### src/rtl/lighthouse_scan_scheduler.sv
// lighthouse_scan_scheduler
// Round-robin scheduler that time-shares one lighthouse measurement engine
// across up to NUM_SENSORS sensors and keeps a per-sensor result bank that
// the HPS reads over a never-stalling Avalon-MM slave.
// Optional build macro: SCAN_TIMEOUT_EN. When defined, ARM/BUSY are bounded
// by TIMEOUT_CYCLES, and a timed-out sensor stores 0xFFFFFFFF.
module lighthouse_scan_scheduler #(
    parameter int NUM_SENSORS    = 16,
    parameter int TIMEOUT_CYCLES = 5_000_000
) (
    input  logic                   clock,
    input  logic                   reset,
    input  logic [4:0]             address,
    input  logic                   write,
    input  logic [31:0]            writedata,
    input  logic                   read,
    output logic [31:0]            readdata,
    output logic                   waitrequest,
    input  logic [NUM_SENSORS-1:0] sensor_signal_i,
    output logic                   meas_sensor,
    output logic                   meas_start,
    input  logic                   meas_ready,
    input  logic [31:0]            meas_duration
);
    localparam int SEL_W = 4;

    typedef enum logic [2:0] {
        IDLE   = 3'd0,
        SELECT = 3'd1,
        START  = 3'd2,
        ARM    = 3'd3,
        BUSY   = 3'd4,
        STORE  = 3'd5
    } state_t;

    typedef struct packed {
        logic [4:0]  addr;
        logic        wr;
        logic [31:0] data;
    } bus_req_t;

    bus_req_t                          req;
    state_t                            state, state_nxt;
    logic                              ctrl_en, ctrl_single;
    logic [NUM_SENSORS-1:0]            mask;
    logic [31:0]                       sweeps;
    logic [SEL_W-1:0]                  cur_sel;
    logic                              sweep_start;
    logic [SEL_W-1:0]                  low_idx, nxt_idx;
    logic                              nxt_found;
    logic                              sweep_done, end_single;
    logic                              wr_ctrl, wr_mask, wr_valid;
    logic                              to_tmo, tmo_expire, tmo_hit, tmo_flag;
    logic [31:0]                       store_dur;
    logic [NUM_SENSORS-1:0][31:0]      lane_result;
    logic [NUM_SENSORS-1:0]            lane_fresh;
    logic [31:0]                       status;
    logic                              unused_bus;

    assign req         = '{addr: address, wr: write, data: writedata};
    assign wr_ctrl     = req.wr && (req.addr == 5'd0);
    assign wr_mask     = req.wr && (req.addr == 5'd1);
    assign wr_valid    = req.wr && (req.addr == 5'd4);
    assign waitrequest = 1'b0;
    assign unused_bus  = ^{read, writedata};

    assign meas_sensor = sensor_signal_i[cur_sel];
    assign meas_start  = (state == START);

    // lowest enabled index overall and lowest enabled index above cur_sel
    always_comb begin
        low_idx   = '0;
        nxt_idx   = '0;
        nxt_found = 1'b0;
        for (int i = NUM_SENSORS - 1; i >= 0; i--) begin
            if (mask[i]) begin
                low_idx = SEL_W'(i);
                if (i > int'(cur_sel)) begin
                    nxt_idx   = SEL_W'(i);
                    nxt_found = 1'b1;
                end
            end
        end
    end

    // a sweep ends when nothing enabled remains above the sensor just stored
    assign sweep_done = (state == STORE) && !nxt_found;
    assign end_single = sweep_done && ctrl_single;

    // state register
    always_ff @(posedge clock or posedge reset) begin
        if (reset) state <= IDLE;
        else       state <= state_nxt;
    end

    // next-state logic; a timeout diverts ARM/BUSY straight to STORE
    always_comb begin
        state_nxt = state;
        to_tmo    = 1'b0;
        case (state)
            IDLE:   if (ctrl_en && (|mask)) state_nxt = SELECT;
            SELECT: state_nxt = (|mask) ? START : IDLE;
            START:  state_nxt = ARM;
            ARM: begin
                if (!meas_ready) state_nxt = BUSY;
                else if (tmo_expire) begin
                    state_nxt = STORE;
                    to_tmo    = 1'b1;
                end
            end
            BUSY: begin
                if (meas_ready) state_nxt = STORE;
                else if (tmo_expire) begin
                    state_nxt = STORE;
                    to_tmo    = 1'b1;
                end
            end
            STORE:  state_nxt = (!ctrl_en || end_single || !(|mask)) ? IDLE : SELECT;
            default: state_nxt = IDLE;
        endcase
    end

    // sensor pointer and sweep counter; a fresh sweep restarts at the lowest enabled sensor
    always_ff @(posedge clock or posedge reset) begin
        if (reset) begin
            cur_sel     <= '0;
            sweep_start <= 1'b1;
            sweeps      <= '0;
        end else begin
            if (state == SELECT && (|mask)) begin
                cur_sel     <= (sweep_start || !nxt_found) ? low_idx : nxt_idx;
                sweep_start <= 1'b0;
            end
            if (sweep_done) begin
                sweeps      <= sweeps + 32'd1;
                sweep_start <= 1'b1;
            end
        end
    end

    // host-writable control; single-sweep completion overrides a same-cycle enable write
    always_ff @(posedge clock or posedge reset) begin
        if (reset) begin
            ctrl_en     <= 1'b0;
            ctrl_single <= 1'b0;
            mask        <= '0;
        end else begin
            if (wr_ctrl) begin
                ctrl_en     <= req.data[0];
                ctrl_single <= req.data[1];
            end
            if (end_single) ctrl_en <= 1'b0;
            if (wr_mask)    mask <= req.data[NUM_SENSORS-1:0];
        end
    end

`ifdef SCAN_TIMEOUT_EN
    logic [31:0] tmo_cnt;

    assign tmo_expire = (tmo_cnt == 32'(TIMEOUT_CYCLES - 1));

    // phase watchdog: reloads entering ARM and BUSY, flags sticky until cleared via CTRL b2
    always_ff @(posedge clock or posedge reset) begin
        if (reset) begin
            tmo_cnt  <= '0;
            tmo_hit  <= 1'b0;
            tmo_flag <= 1'b0;
        end else begin
            if (state == START || (state == ARM && !meas_ready)) tmo_cnt <= '0;
            else if (state == ARM || state == BUSY)               tmo_cnt <= tmo_cnt + 32'd1;
            tmo_hit <= to_tmo;
            if (wr_ctrl && req.data[2])   tmo_flag <= 1'b0;
            if (state == STORE && tmo_hit) tmo_flag <= 1'b1;
        end
    end
`else
    localparam int unused_tmo_cycles = TIMEOUT_CYCLES;
    logic unused_tmo;
    assign unused_tmo = to_tmo;
    assign tmo_expire = 1'b0;
    assign tmo_hit    = 1'b0;
    assign tmo_flag   = 1'b0;
`endif

    assign store_dur = tmo_hit ? 32'hFFFF_FFFF : meas_duration;

    // per-sensor result bank; a STORE set beats a same-cycle W1C clear
    for (genvar g = 0; g < NUM_SENSORS; g++) begin : g_lane
        logic lane_store, lane_clear;
        assign lane_store = (state == STORE) && (cur_sel == SEL_W'(g));
        assign lane_clear = wr_valid && req.data[g];

        // capture the duration and fresh bit for this sensor
        always_ff @(posedge clock or posedge reset) begin
            if (reset) begin
                lane_result[g] <= '0;
                lane_fresh[g]  <= 1'b0;
            end else begin
                if (lane_store)      lane_result[g] <= store_dur;
                if (lane_store)      lane_fresh[g]  <= 1'b1;
                else if (lane_clear) lane_fresh[g]  <= 1'b0;
            end
        end
    end

    assign status = {21'd0, state, cur_sel, 2'b00, tmo_flag, (state != IDLE)};

    // combinational read mux, decoded from address alone
    always_comb begin
        readdata = 32'hDEAD_BEEF;
        if (address[4]) begin
            if (int'(address[3:0]) < NUM_SENSORS) readdata = lane_result[address[3:0]];
        end else begin
            case (address)
                5'd0: readdata = {30'd0, ctrl_single, ctrl_en};
                5'd1: readdata = 32'(mask);
                5'd2: readdata = status;
                5'd3: readdata = sweeps;
                5'd4: readdata = 32'(lane_fresh);
                default: readdata = 32'hDEAD_BEEF;
            endcase
        end
    end
endmodule
### config.mk
export PLATFORM = asap7
export DESIGN_NAME = lighthouse_scan_scheduler
export DESIGN_NICKNAME = d
export VERILOG_FILES = /design/src/rtl/lighthouse_scan_scheduler.sv
export SDC_FILE = /design/constraint.sdc
export NUM_CORES = 1
export LEC_CHECK = 0
export BUFFER_PORTS_ARGS = -buffer_cell BUFx2_ASAP7_75t_R
export CAP_MARGIN = 10
export CORE_ASPECT_RATIO = 0.7
export CORE_MARGIN = 3
export CORE_UTILIZATION = 50
export CORNER = BC
export DETAILED_ROUTE_END_ITERATION = 6
export GPL_TIMING_DRIVEN = 0
export PLACE_DENSITY = 0.69
export SYNTH_ARGS = -nofsm -noshare
export SYNTH_HDL_FRONTEND = slang
export SYNTH_SLANG_ARGS = --single-unit
export TNS_END_PERCENT = 20
### constraint.sdc
# times in ps, capacitances in fF
create_clock -name clock -period 2150 [get_ports clock]
set_input_delay 215 -clock clock [delete_from_list [all_inputs] [get_ports clock]]
set_output_delay 215 -clock clock [all_outputs]
set_load 3 [all_outputs]
# Yosys cells after proc, flatten, opt, wreduce, memory -nomap -nowiden
# Cells that the tools add are included.
word_totals:
  inputBits: 90
  regBits: 586
  mem_bits_rw: 0
  elab_cells: 278
  latchBits: 0
  romBits: 0
  output_inout_bits: 35
  mem_count: 0
op_classes:
  order_cmp: 17
  reduce_logical: 69
  n_div: 0
  n_bitwise: 0
  add_sub_neg: 1
  n_eq_ne: 27
  muxes: 125
  n_mul: 0
  shift: 0
op_table:
  columns: ["operator", "count"]
  rows:
  - ["$mux 4", 47]
  - ["$pmux 32 s5", 1]
  - ["$bmux 32 s4", 1]
  - ["$mux 1", 68]
  - ["$mux 32", 2]
  - ["$logic_and 1x1->1", 39]
  - ["$reduce_bool 2->1", 18]
  - ["$add 32x1->32 const B", 1]
  - ["$eq 4x4->1 const B", 8]
  - ["$gt 4x4->1 const A", 8]
  - ["$pmux 3 s6", 1]
  - ["$eq 4x3->1 const B", 4]
  - ["$gt 3x4->1 const A", 4]
  - ["$reduce_or 16->1", 1]
  - ["$eq 5x2->1 const B", 2]
  - ["$lt 4x5->1 const B", 2]
  - ["$mux 3", 3]
  - ["$eq 4x2->1 const B", 2]
  - ["$gt 2x4->1 const A", 2]
  - ["$eq 3x2->1 const B", 2]
  - ["$eq 3x3->1 const B", 2]
  - ["$ne 2x2->1 const B", 3]
  - ["$eq 5x1->1 const B", 1]
  - ["$eq 5x3->1 const B", 1]
  - ["12 further kinds", 16]

# Longest topological paths before layout
# Gate-level depths: netlist (run 1).
logic_depth:
  word_depth: 38
  ltp_mapped: 10

# Worst setup path after synthesis (run 1)
# OpenSTA, ideal clock, no wires.
synth_timing:
  path_kind: "input -> output"
  from: "input port address[1]"
  to: "output port readdata[22]"
  t_arrival_ps: 404.1
  cell_stages: 10
  path_buffers: 4
  t_required_ps: 1935.0
  slack_ps: 1530.9
  cell_sequence: "BUFx2 -> BUFx2 -> BUFx2 -> BUFx2 -> AND2x2 -> AO21x1 -> OA222x2 -> AOI211x1 -> OAI21x1 -> OAI21x1"
synth_via:
  elab_chain_cells: 3
  elab_cells_between_ends: 9
  classes_between: "eq/ne (4); mux (4); reduce/logical (1)"
synth_rtl:
  columns: ["item", "line_no", "rtl"]
  rows:
  - ["from (decl)", "13", "input logic [4:0] address,"]
  - ["$bmux 32 s4 (tied with other cells)", "212", "if (int'(address[3:0]) < NUM_SENSORS) readdata = lane_result[address[3:0]];"]
  - ["$mux 32 (implied by the code) or $pmux 32 s5 (tied branches)", "212, 214", null]
  - ["$mux 32 (*)", "211", "if (address[4]) begin"]
  - ["to (decl)", "17", "output logic [31:0] readdata,"]
# Every way passes the cells marked *; elsewhere a longest branch is shown, timed or not. The select of a mux whose other input is x is not followed.

# Worst setup path in the final report (run 1)
# Ends and elaborated chain as after synthesis.

==> results.sh, run 1 <==
export IMPL_yosys_area_top_type="DFFASRHQNx1"
export IMPL_drive_gt1_frac=0.371
export IMPL_postCtsResizedCells=0
export IMPL_netlist_area_um2=455
export IMPL_synth_most_common_cell="NAND2x1"
export IMPL_pwr_share_comb=0.334
export IMPL_p_leak_nw=256
export IMPL_slew_headroom=0.600
export IMPL_port_buffers=103
export IMPL_cts_buffer_depth=3
export IMPL_drt_first_pass_iters=5
export IMPL_switchingPower_w=0.000409
export IMPL_period_share=0.346
export IMPL_cp_max_fo=10
export IMPL_required_ps=1935
export IMPL_die_area_um2=1310
export IMPL_yosysSeqAreaShare=0.488
export IMPL_htree_num_levels=1
export IMPL_synth_comb_area_leader="compound AO/OA/AOI/OAI gates"
export IMPL_cp_start_kind="primary input"
export IMPL_synthTopCellsByArea="DFFASRHQNx1 (49%), NAND2x1 (13%), OA21x2 (12%)"
export IMPL_synth_main_ff_cell="DFFASRHQNx1"
export IMPL_hold_path_class="reg2reg"
export IMPL_ios=125
export IMPL_grt_pass1_vias=28500
export IMPL_yosys_warnings=1
export IMPL_p_per_area_nw_per_um2=2350
export IMPL_clock_skew_ps=14.2
export IMPL_nets=3904
export IMPL_endpoint_kind="output port"
export IMPL_ir_drop_v=0.00102
export IMPL_cts_root_buf="BUFx8"
export IMPL_rows=92
export IMPL_vias=35000
export IMPL_switching_share=0.340
export IMPL_drt_total_wl_mm=14.3
export IMPL_yosysTopAreaCellShare=0.488
export IMPL_fin_tns_setup_ps=0
export IMPL_fmax_mhz=1350
export IMPL_synth_seq_cells=586
export IMPL_yosys_area_share_simple=0.192
export IMPL_holdBufCountCts=0
export IMPL_setup_viol=0
export IMPL_synth_xor_area_frac=0.00880
export IMPL_synth_compound_area_frac=0.253
export IMPL_syn_avg_cell_area_um2=0.148
export IMPL_cts_tree="built"
export IMPL_wl_per_cell_um=3.53
export IMPL_maxCapViolations=0
export IMPL_synth_cell_types=34
export IMPL_grt_max_degree=61
export IMPL_whs_ps=46.0
export IMPL_fin_ws_ps=1407
export IMPL_drv_slew=0
export IMPL_dr_first_iter_drc_count=921
export IMPL_cts_sinks=586
export IMPL_dp_hpwl_mm=10.4
export IMPL_finalPower_w=0.00120
export IMPL_coreArea_um2=895
export IMPL_die_h_um=31.3
export IMPL_antenna_cells=0
export IMPL_pre_cts_ws_ps=1420
export IMPL_grt_usage=0.126
export IMPL_start_util=0.509
export IMPL_finalCriticalPeriod_ps=743
export IMPL_seqPwrFrac=0.409
export IMPL_critPathArrivalTime_ps=528
export IMPL_cts_setup_buffers=0
export IMPL_hold_viol=0
export IMPL_finalWeightedCongestion=0.627
export IMPL_fp_dieW_um=42.1
export IMPL_ant_nets=0
export IMPL_synthCells=3083
export IMPL_insertion_delay_ps=87
export IMPL_clkTransAtPathRegs_ps=16
export IMPL_intPower_w=0.000794
export IMPL_power_share_clock=0.257
export IMPL_rsz0062_at_grt="no"
export IMPL_grt_first_pass_wirelength_mm=19.7
export IMPL_synthTopCellsByCount="NAND2x1 (663), DFFASRHQNx1 (586), OA21x2 (553), BUFx2 (276), AO21x1 (183)"
export IMPL_synthAdderAreaFrac=0
export IMPL_syn_to_final_growth_pct=12.4
export IMPL_cts_buffers=30
export IMPL_drc_errors=0
export IMPL_outcome="completed"
export IMPL_viasPerCell=8.60
export IMPL_grt_overflow_total=0
export IMPL_worst_pin_slew_ps=128
export IMPL_synth_async_sr_flop_share=1.00
export IMPL_crit_type="in2out"
[logic make-up (layout without fill, tap and decap cells)]
group,after synthesis,in the layout
AOI/OAI and AO/OA,1067,1067
xor gates and xnor gates,25,25
buffers and inverters,412,581
DFF,586,586
other,2,587
and+or+nand+nor,991,991
[worst paths after layout]
path                                                end                       from  cells after the start  slack, ps
min                           lane_fresh[0]$_DFFE_PP0P_  lane_fresh[0]$_DFFE_PP0P_                      2         46
max                                        readdata[22]                 address[1]                     10       1407
max reg2reg                      sweeps[15]$_DFFE_PP0P_     cur_sel[2]$_DFFE_PP0P_                      9       1821
max in group asynchronous   lane_result[37]$_DFFE_PP0P_                      reset                      6       1754
min in group asynchronous  lane_result[469]$_DFFE_PP0P_                      reset                      2        141
min reg2reg                   lane_fresh[0]$_DFFE_PP0P_  lane_fresh[0]$_DFFE_PP0P_                      2         46
[cells in the final DEF (no fill, tap or decap), types with 16 or more instances in the layout]
master       instances
OR3x1              103
NOR2x1              16
BUFx2              382
AND2x2             118
AND3x1              17
OA22x2              41
OR4x1               25
INVx1              131
TIEHIx1            586
OR2x2               32
XOR2x2              20
AO21x1             183
DFFASRHQNx1        586
BUFx16f             39
OA21x2             553
OA222x2             36
AOI21x1             38
NAND2x1            663
OA211x2            168
OAI21x1             17
[stage by stage]
| step | instance area (um^2) | std cells | utilization |
|---|---|---|---|
| floorplan | 481 | 3668 | - |
| global placement | 495 | 4002 | 0.554 |
| detailed placement | 499 | 4013 | 0.558 |
| CTS | 512 | 4068 | 0.572 |
| global route | 512 | 4068 | 0.572 |
| finish | 512 | 4068 | 0.572 |
[worst max-delay path, cell delays in order]
cell and delay, ps:
BUFx2 23, BUFx2 32, BUFx2 32, NAND2x1 51, BUFx2 39, OA222x2 33
AOI211x1 18, OAI21x1 20, OAI21x1 15, BUFx2 21
[registers in the layout, indices dropped and copies added (netlist names)]
signal       count
lane_fresh      16
state            3
cur_sel          4
lane_result    512
sweep_start      1
mask            16
ctrl_single      1
sweeps          32
ctrl_en          1
[cell type report]
type | count | area [um^2]
Sequential cell | 586 | 222
Buffer | 280 | 20.6
Multi-Input combinational cell | 2083 | 207
Timing Repair Buffer | 114 | 11.0
Fill cell | 4875 | 383
Tap cell | 231 | 6.74
Clock buffer | 41 | 11.2
Inverter | 132 | 5.80
Clock inverter | 14 | 1.92
Tie cell | 587 | 25.7
[routing by layer]
metal  up-vias  wire length, um  track usage
M1       11400                -            -
M3        3546             6220        0.228
M2       19800             4840        0.304
M6           0               29            0
M5          12              544       0.0281
M7           -                0            0
M4         282             2710       0.0609
[power groups by stage]
stage / Combinational (W) / Clock, W / Sequential [W]
floorplan: 0.000342 / 0 / 0.000498
global placement: 0.000389 / 0 / 0.000511
detailed placement: 0.000396 / 0 / 0.000498
CTS: 0.000397 / 0.000308 / 0.000491
global route: 0.000416 / 0.000319 / 0.000496
finish: 0.000401 / 0.000310 / 0.000492
Note: power is estimated with default switching activity, not from simulation.
==> run 2: changes to the inputs <==
--- a/config.mk
+++ b/config.mk
@@ -5,6 +5,7 @@
 export SDC_FILE = /design/constraint.sdc
 export NUM_CORES = 1
 export LEC_CHECK = 0
+export ABC_AREA = 1
 export BUFFER_PORTS_ARGS = -buffer_cell BUFx2_ASAP7_75t_R
 export CAP_MARGIN = 10
 export CORE_ASPECT_RATIO = 0.7
==> constraint.sdc (replaced) <==
# times in ps, capacitances in fF
create_clock -name clock -period 690 [get_ports clock]
set_input_delay 69 -clock clock [delete_from_list [all_inputs] [get_ports clock]]
set_output_delay 69 -clock clock [all_outputs]
set_load 3 [all_outputs]
==> run 2 against run 1 <==
  * The flow now finishes with violations (slew limit)
  * Sequential cell count stayed put
  * Cell count hardly changed
  * Cell area is 2.0% lower
  * Hold slack worse by 43 ps
  * Wire length is 8.7% higher
  * Synthesized area is 1.7% lower
  * Synthesized cell count is 0.23% higher
  * Register-to-register slack worse by 1500 ps
  * Largest power group unchanged
==> results.sh, run 2 <==
export IMPL_outcome="complete, but fails checks"
export IMPL_violations="slew limit"
export IMPL_synth_seq_cells=586
export IMPL_p_per_area_nw_per_um2=9270
export IMPL_htree_num_levels=1
export IMPL_ant_nets=0
export IMPL_yosys_area_top_type="DFFASRHQNx1"
export IMPL_grt_overflow_total=0
export IMPL_hold_viol=0
export IMPL_cts_tree="built"
export IMPL_finalWeightedCongestion=0.701
export IMPL_final_cell_mix="AO21x1 (616), DFFASRHQNx1 (586), TIEHIx1 (586), NOR2x1 (370), BUFx2 (355)"
export IMPL_cp_start_kind="primary input"
export IMPL_cts_buffers=29
export IMPL_seqPwrFrac=0.427
export IMPL_start_util=0.511
export IMPL_wl_per_cell_um=3.83
export IMPL_drive_gt1_frac=0.175
export IMPL_switching_share=0.371
export IMPL_synth_compound_area_frac=0.253
export IMPL_nets=3907
export IMPL_critPathArrivalTime_ps=382
export IMPL_slew_headroom=-0.229
export IMPL_fin_tns_setup_ps=0
export IMPL_ir_drop_v=0.00329
export IMPL_synth_cell_types=41
export IMPL_synth_xor_area_frac=0.0102
export IMPL_pwr_share_comb=0.375
export IMPL_fill_cells=4809
export IMPL_synthCells=3090
export IMPL_drt_total_wl_mm=15.6
export IMPL_die_area_um2=1300
export IMPL_hold_depth=3
export IMPL_yosysTopAreaCellShare=0.496
export IMPL_cts_sinks=586
export IMPL_viasPerCell=8.93
export IMPL_p_leak_nw=234
export IMPL_drt_first_pass_iters=5
export IMPL_yosys_warnings=1
export IMPL_insertion_delay_ps=82
export IMPL_reg2reg_depth=8
export IMPL_netlist_area_um2=448
export IMPL_grt_pass1_vias=29200
export IMPL_vias=36300
export IMPL_cp_max_fo=10
export IMPL_syn_to_final_growth_pct=12.1
export IMPL_rsz0062_at_grt="no"
export IMPL_crit_type="in2out"
export IMPL_rows=91
export IMPL_switchingPower_w=0.00172
export IMPL_finalCriticalPeriod_ps=451
export IMPL_synth_most_common_cell="AO21x1"
export IMPL_dr_first_iter_drc_count=1263
export IMPL_pre_cts_ws_ps=255
export IMPL_grt_first_pass_wirelength_mm=21.2
export IMPL_m4_length_mm=3.69
export IMPL_fmax_mhz=2220
export IMPL_synth_async_sr_flop_share=1.00
export IMPL_synthAdderAreaFrac=0
export IMPL_multi_input_area_um2=192
export IMPL_fin_ws_ps=239
export IMPL_required_ps=621
export IMPL_coreArea_um2=877
export IMPL_top_regs="lane_result x512, sweeps x32"
export IMPL_period_share=0.653
export IMPL_maxCapViolations=0
export IMPL_endpoint_kind="output port"
export IMPL_antenna_cells=0
export IMPL_postCtsResizedCells=0
export IMPL_synth_main_ff_cell="DFFASRHQNx1"
export IMPL_whs_ps=3.22
export IMPL_grt_usage=0.138
export IMPL_seq_area_um2=222
export IMPL_grt_max_degree=140
export IMPL_syn_avg_cell_area_um2=0.145
export IMPL_yosysSeqAreaShare=0.496
export IMPL_largest_reg_flops=512
export IMPL_hold_path_class="in2reg"
export IMPL_synthTopCellsByCount="AO21x1 (616), DFFASRHQNx1 (586), NOR2x1 (370), INVx1 (328), BUFx2 (244)"
export IMPL_drv_slew=131
export IMPL_drc_errors=0
export IMPL_m3_length_mm=6.40
export IMPL_regMostFlops="lane_result"
export IMPL_layout_commonest_cell="AO21x1"
export IMPL_cts_root_buf="BUFx8"
export IMPL_clkTransAtPathRegs_ps=20
export IMPL_clock_skew_ps=10.3
export IMPL_worst_pin_slew_ps=393
export IMPL_finalPower_w=0.00465
export IMPL_yosys_area_share_simple=0.165
export IMPL_die_h_um=31.0
export IMPL_synthTopCellsByArea="DFFASRHQNx1 (50%), AO21x1 (12%), NOR2x1 (7.2%)"
export IMPL_power_share_clock=0.198
export IMPL_setup_viol=0
export IMPL_synth_comb_area_leader="compound AO/OA/AOI/OAI gates"
export IMPL_dp_hpwl_mm=11.4
export IMPL_fp_dieW_um=41.8
export IMPL_ios=125
export IMPL_drt_m2_wl_mm=4.75
export IMPL_intPower_w=0.00293
export IMPL_port_buffers=104
export IMPL_cts_buffer_depth=3
==> run 2: cell types whose count changed in the layout (fill, tap and decap cells not counted), moves of 100 or more <==
cell,previous run,this run
OA211x2,168,68
INVx1,131,327
AO21x1,183,616
NOR2x1,16,370
AND3x1,17,240
NAND2x1,663,114
OA21x2,553,42
==> run 2: layer usage <==
metal	up-vias	track usage	part of all wire
M1	11400	-	-
M2	19900	0.319	0.30
M3	4555	0.238	0.41
M4	475	0.0929	0.24
M5	62	0.0334	0.042
M6	6	0.00274	0.0047
M7	-	0	0.0012
==> run 2: cells by family (layout without fill, tap and decap cells) <==
| logic type | after synthesis | after routing |
|---|---|---|
| XOR/XNOR | 28 | 28 |
| AND/OR/NAND/NOR | 822 | 822 |
| buffers and inverters | 586 | 749 |
| flip-flops | 586 | 586 |
| AO/OA/AOI/OAI | 1066 | 1066 |
| other | 2 | 587 |
==> run 2: worst paths after layout <==
kind	start	slack [ps]	end
setup / recovery	address[1]	239	readdata[0]
hold / removal	writedata[8]	3	lane_fresh[8]$_DFFE_PP0P_
setup reg to reg	state[0]$_DFFE_PP0P_	360	lane_result[328]$_DFFE_PP0P_
hold reg to reg	sweeps[2]$_DFFE_PP0P_	42	sweeps[2]$_DFFE_PP0P_
max in group asynchronous	reset	410	sweep_start$_DFFE_PP1P_
min in group asynchronous	reset	14	lane_result[237]$_DFFE_PP0P_
==> run 2: power by group through the flow <==
stage                     Sequential (W)  Clock (W)  Combinational, W
after floorplan                  0.00198          0           0.00142
after global placement           0.00202          0           0.00168
after detailed placement         0.00201          0           0.00170
after CTS                        0.00198   0.000913           0.00171
after global routing             0.00201   0.000945           0.00179
final                            0.00199   0.000919           0.00174
==> run 2: layout make-up <==
class	instances	area share
Clock buffer	42	0.0218
Multi-Input combinational cell	1916	0.382
Buffer	253	0.0377
Sequential cell	586	0.443
Inverter	333	0.0297
Timing Repair Buffer	111	0.0198
Tie cell	587	0.0512
Clock inverter	10	0.00174
Tap cell	228	0.0132
==> run 2: worst max-delay path: stages <==
cell and delay [ps]:
BUFx2 16, NOR2x1 33, INVx1 38, BUFx2 43
BUFx2 41, OAI22x1 28, AO221x1 23, AOI221x1 21
AOI22x1 22, BUFx2 21
==> run 2: repair_timing <==
| item | CTS | global route |
|---|---|---|
| hold endpoints to repair | 6 | 0 |
| setup buffers | 0 | 0 |
| hold buffers | 2 | 0 |
==> run 2: metrics by stage <==
stage                     utilization  cells  instance area, um^2
final                           0.572   4066                  502
after floorplan                     -   3675                  473
after CTS                       0.572   4065                  501
after global placement          0.556   4007                  488
after global routing            0.572   4066                  502
after detailed placement        0.558   4011                  489
==> run 3: changes to the inputs <==
--- a/config.mk
+++ b/config.mk
@@ -14,7 +14,7 @@
 export CORNER = BC
 export DETAILED_ROUTE_END_ITERATION = 6
 export GPL_TIMING_DRIVEN = 0
-export PLACE_DENSITY = 0.69
+export PLACE_DENSITY = 0.71
 export SYNTH_ARGS = -nofsm -noshare
 export SYNTH_HDL_FRONTEND = slang
 export SYNTH_SLANG_ARGS = --single-unit
==> constraint.sdc (replaced) <==
# times in ps, capacitances in fF
create_clock -name clock -period 395 [get_ports clock]
set_input_delay 39.5 -clock clock [delete_from_list [all_inputs] [get_ports clock]]
set_output_delay 39.5 -clock clock [all_outputs]
set_load 3 [all_outputs]
==> run 3 against run 2 <==
  * The run ends with slew limit, setup timing unresolved
  * Hold slack lost 0.95 ps
  * Sequential share of layout area shrank 0.97 points
  * Count of clock-buffer cells in the layout grew 5
  * Clock power grew 90%
  * Cell count grew 3.0%
  * Via count shrank 0.30%
  * Register-to-register slack lost 290 ps
  * Cell area grew 2.2%
  * Die area is the same
  * Non-clock buffer count grew 120
  * Critical endpoint unchanged
==> results.sh, run 3 (same netlist as run 2, synthesis figures left out) <==
export IMPL_finalCriticalPeriod_ps=397
export IMPL_crit_type="in2out"
export IMPL_vias=36200
export IMPL_ir_drop_v=0.00629
export IMPL_fin_tns_setup_ps=-1.90
export IMPL_maxCapViolations=0
export IMPL_endpoint_kind="output port"
export IMPL_layout_commonest_cell="AO21x1"
export IMPL_die_area_um2=1300
export IMPL_outcome="complete, but fails checks"
export IMPL_hold_depth=4
export IMPL_htree_num_levels=1
export IMPL_dp_hpwl_mm=10.9
export IMPL_dr_first_iter_drc_count=1298
export IMPL_finalPower_w=0.00827
export IMPL_cp_start_kind="primary input"
export IMPL_period_share=1.00
export IMPL_setup_viol=1
export IMPL_fmax_mhz=2520
export IMPL_grt_first_pass_wirelength_mm=20.3
export IMPL_whs_endpoint="lane_result[362]$_DFFE_PP0P_"
export IMPL_rows=91
export IMPL_finalWeightedCongestion=0.666
export IMPL_reg2reg_depth=8
export IMPL_drt_total_wl_mm=14.9
export IMPL_cts_buffer_depth=3
export IMPL_insertion_delay_ps=83
export IMPL_final_cell_mix="AO21x1 (616), DFFASRHQNx1 (586), TIEHIx1 (586), BUFx2 (472), NOR2x1 (370)"
export IMPL_ios=125
export IMPL_postCtsResizedCells=0
export IMPL_seqPwrFrac=0.420
export IMPL_whs_ps=2.28
export IMPL_switchingPower_w=0.00301
export IMPL_worst_pin_slew_ps=370
export IMPL_start_util=0.511
export IMPL_intPower_w=0.00526
export IMPL_viasPerCell=8.64
export IMPL_holdBufCountCts=117
export IMPL_grt_max_degree=165
export IMPL_grt_pass1_vias=29100
export IMPL_syn_to_final_growth_pct=14.6
export IMPL_coreArea_um2=877
export IMPL_clock_skew_ps=10.0
export IMPL_required_ps=356
export IMPL_fp_dieW_um=41.8
export IMPL_hold_viol=0
export IMPL_rsz0062_at_grt="no"
export IMPL_hold_start="meas_duration[10]"
export IMPL_cp_max_fo=10
export IMPL_top_regs="lane_result x512, sweeps x32"
export IMPL_drive_gt1_frac=0.200
export IMPL_cts_tree="built"
export IMPL_wl_per_cell_um=3.56
export IMPL_cts_buffers=30
export IMPL_hold_path_class="in2reg"
export IMPL_critPathArrivalTime_ps=357
export IMPL_worstReg2RegEnd="lane_result[295]$_DFFE_PP0P_"
export IMPL_grt_usage=0.131
export IMPL_antenna_cells=0
export IMPL_switching_share=0.364
export IMPL_largest_reg_flops=512
export IMPL_clkTransAtPathRegs_ps=21
export IMPL_reg2reg_from="state[0]$_DFFE_PP0P_"
export IMPL_nets=4028
export IMPL_cts_root_buf="BUFx8"
export IMPL_ant_nets=0
export IMPL_cts_sinks=586
export IMPL_die_h_um=31.0
export IMPL_pwr_share_comb=0.369
export IMPL_p_per_area_nw_per_um2=16100
export IMPL_violations="slew limit, setup timing"
export IMPL_cts_setup_buffers=0
export IMPL_grt_overflow_total=0
export IMPL_drv_slew=51
export IMPL_regMostFlops="lane_result"
export IMPL_p_leak_nw=243
export IMPL_fin_ws_ps=-1.90
export IMPL_reg2reg_slack_ps=67
export IMPL_drc_errors=0
export IMPL_power_share_clock=0.212
export IMPL_port_buffers=104
export IMPL_drt_first_pass_iters=5
export IMPL_slew_headroom=-0.156
## run 3: cell count changes in the layout (fill, tap and decap cells not counted), sizes merged
cell / delta
INV: -3
CKINVDC: +2
BUF: +125
## run 3: area by class of cell
cell class / instances / area (um^2)
well taps: 228 / 6.65
flip-flops and latches: 586 / 222
clock buffers: 47 / 12.5
fillers: 4735 / 364
tie cells: 587 / 25.7
multi-input cells: 1916 / 192
clock inverters: 9 / 1.14
repair buffers: 231 / 19.0
plain buffers: 253 / 18.9
inverters: 333 / 15.1
## run 3: metrics by stage
step | cells | util | worst slack, ps | cell area (um^2)
2_1_floorplan | 3675 | - | 42.8 | 473
3_3_place_gp | 4007 | 0.556 | -92.6 | 488
3_5_place_dp | 4011 | 0.558 | 14.4 | 490
4_1_cts | 4184 | 0.584 | 14.1 | 512
5_1_grt | 4190 | 0.585 | 0.502 | 513
6_report | 4190 | 0.585 | -1.90 | 513
## run 3: layer usage
metal  wire [um]  share of wire  up-vias  track usage
M1             -              -    11600            -
M2          4590           0.31    19900        0.312
M3          6240           0.42     4307        0.230
M4          3530           0.24      407       0.0810
M5           527          0.035       28       0.0258
M6            21         0.0014        0            0
M7             0              0        -            0
## run 3: power by group through the flow
| stage | Combinational [W] | Clock, W | Sequential (W) |
|---|---|---|---|
| floorplan | 0.00248 | 0 | 0.00345 |
| global placement | 0.00291 | 0 | 0.00352 |
| detailed placement | 0.00295 | 0 | 0.00350 |
| CTS | 0.00298 | 0.00174 | 0.00346 |
| global route | 0.00313 | 0.00179 | 0.00350 |
| finish | 0.00305 | 0.00175 | 0.00347 |
## run 3: how the worst max path moves through the flow
stage	start	endpoint	cells past startpoint
5_1_grt	address[0]	readdata[20]	12
4_1_cts	address[1]	readdata[0]	10
3_3_place_gp	reset	sweep_start$_DFFE_PP1P_	2
2_1_floorplan	reset	sweep_start$_DFFE_PP1P_	1
6_report	address[1]	readdata[0]	10
3_5_place_dp	address[1]	readdata[0]	10
## run 3: worst max-delay path, cell delays in order
cell	delay, ps
BUFx2	16
NOR2x1	36
INVx1	45
BUFx2	46
BUFx2	44
OAI22x1	28
AO221x1	24
AOI221x1	19
AOI22x1	20
BUFx2	21
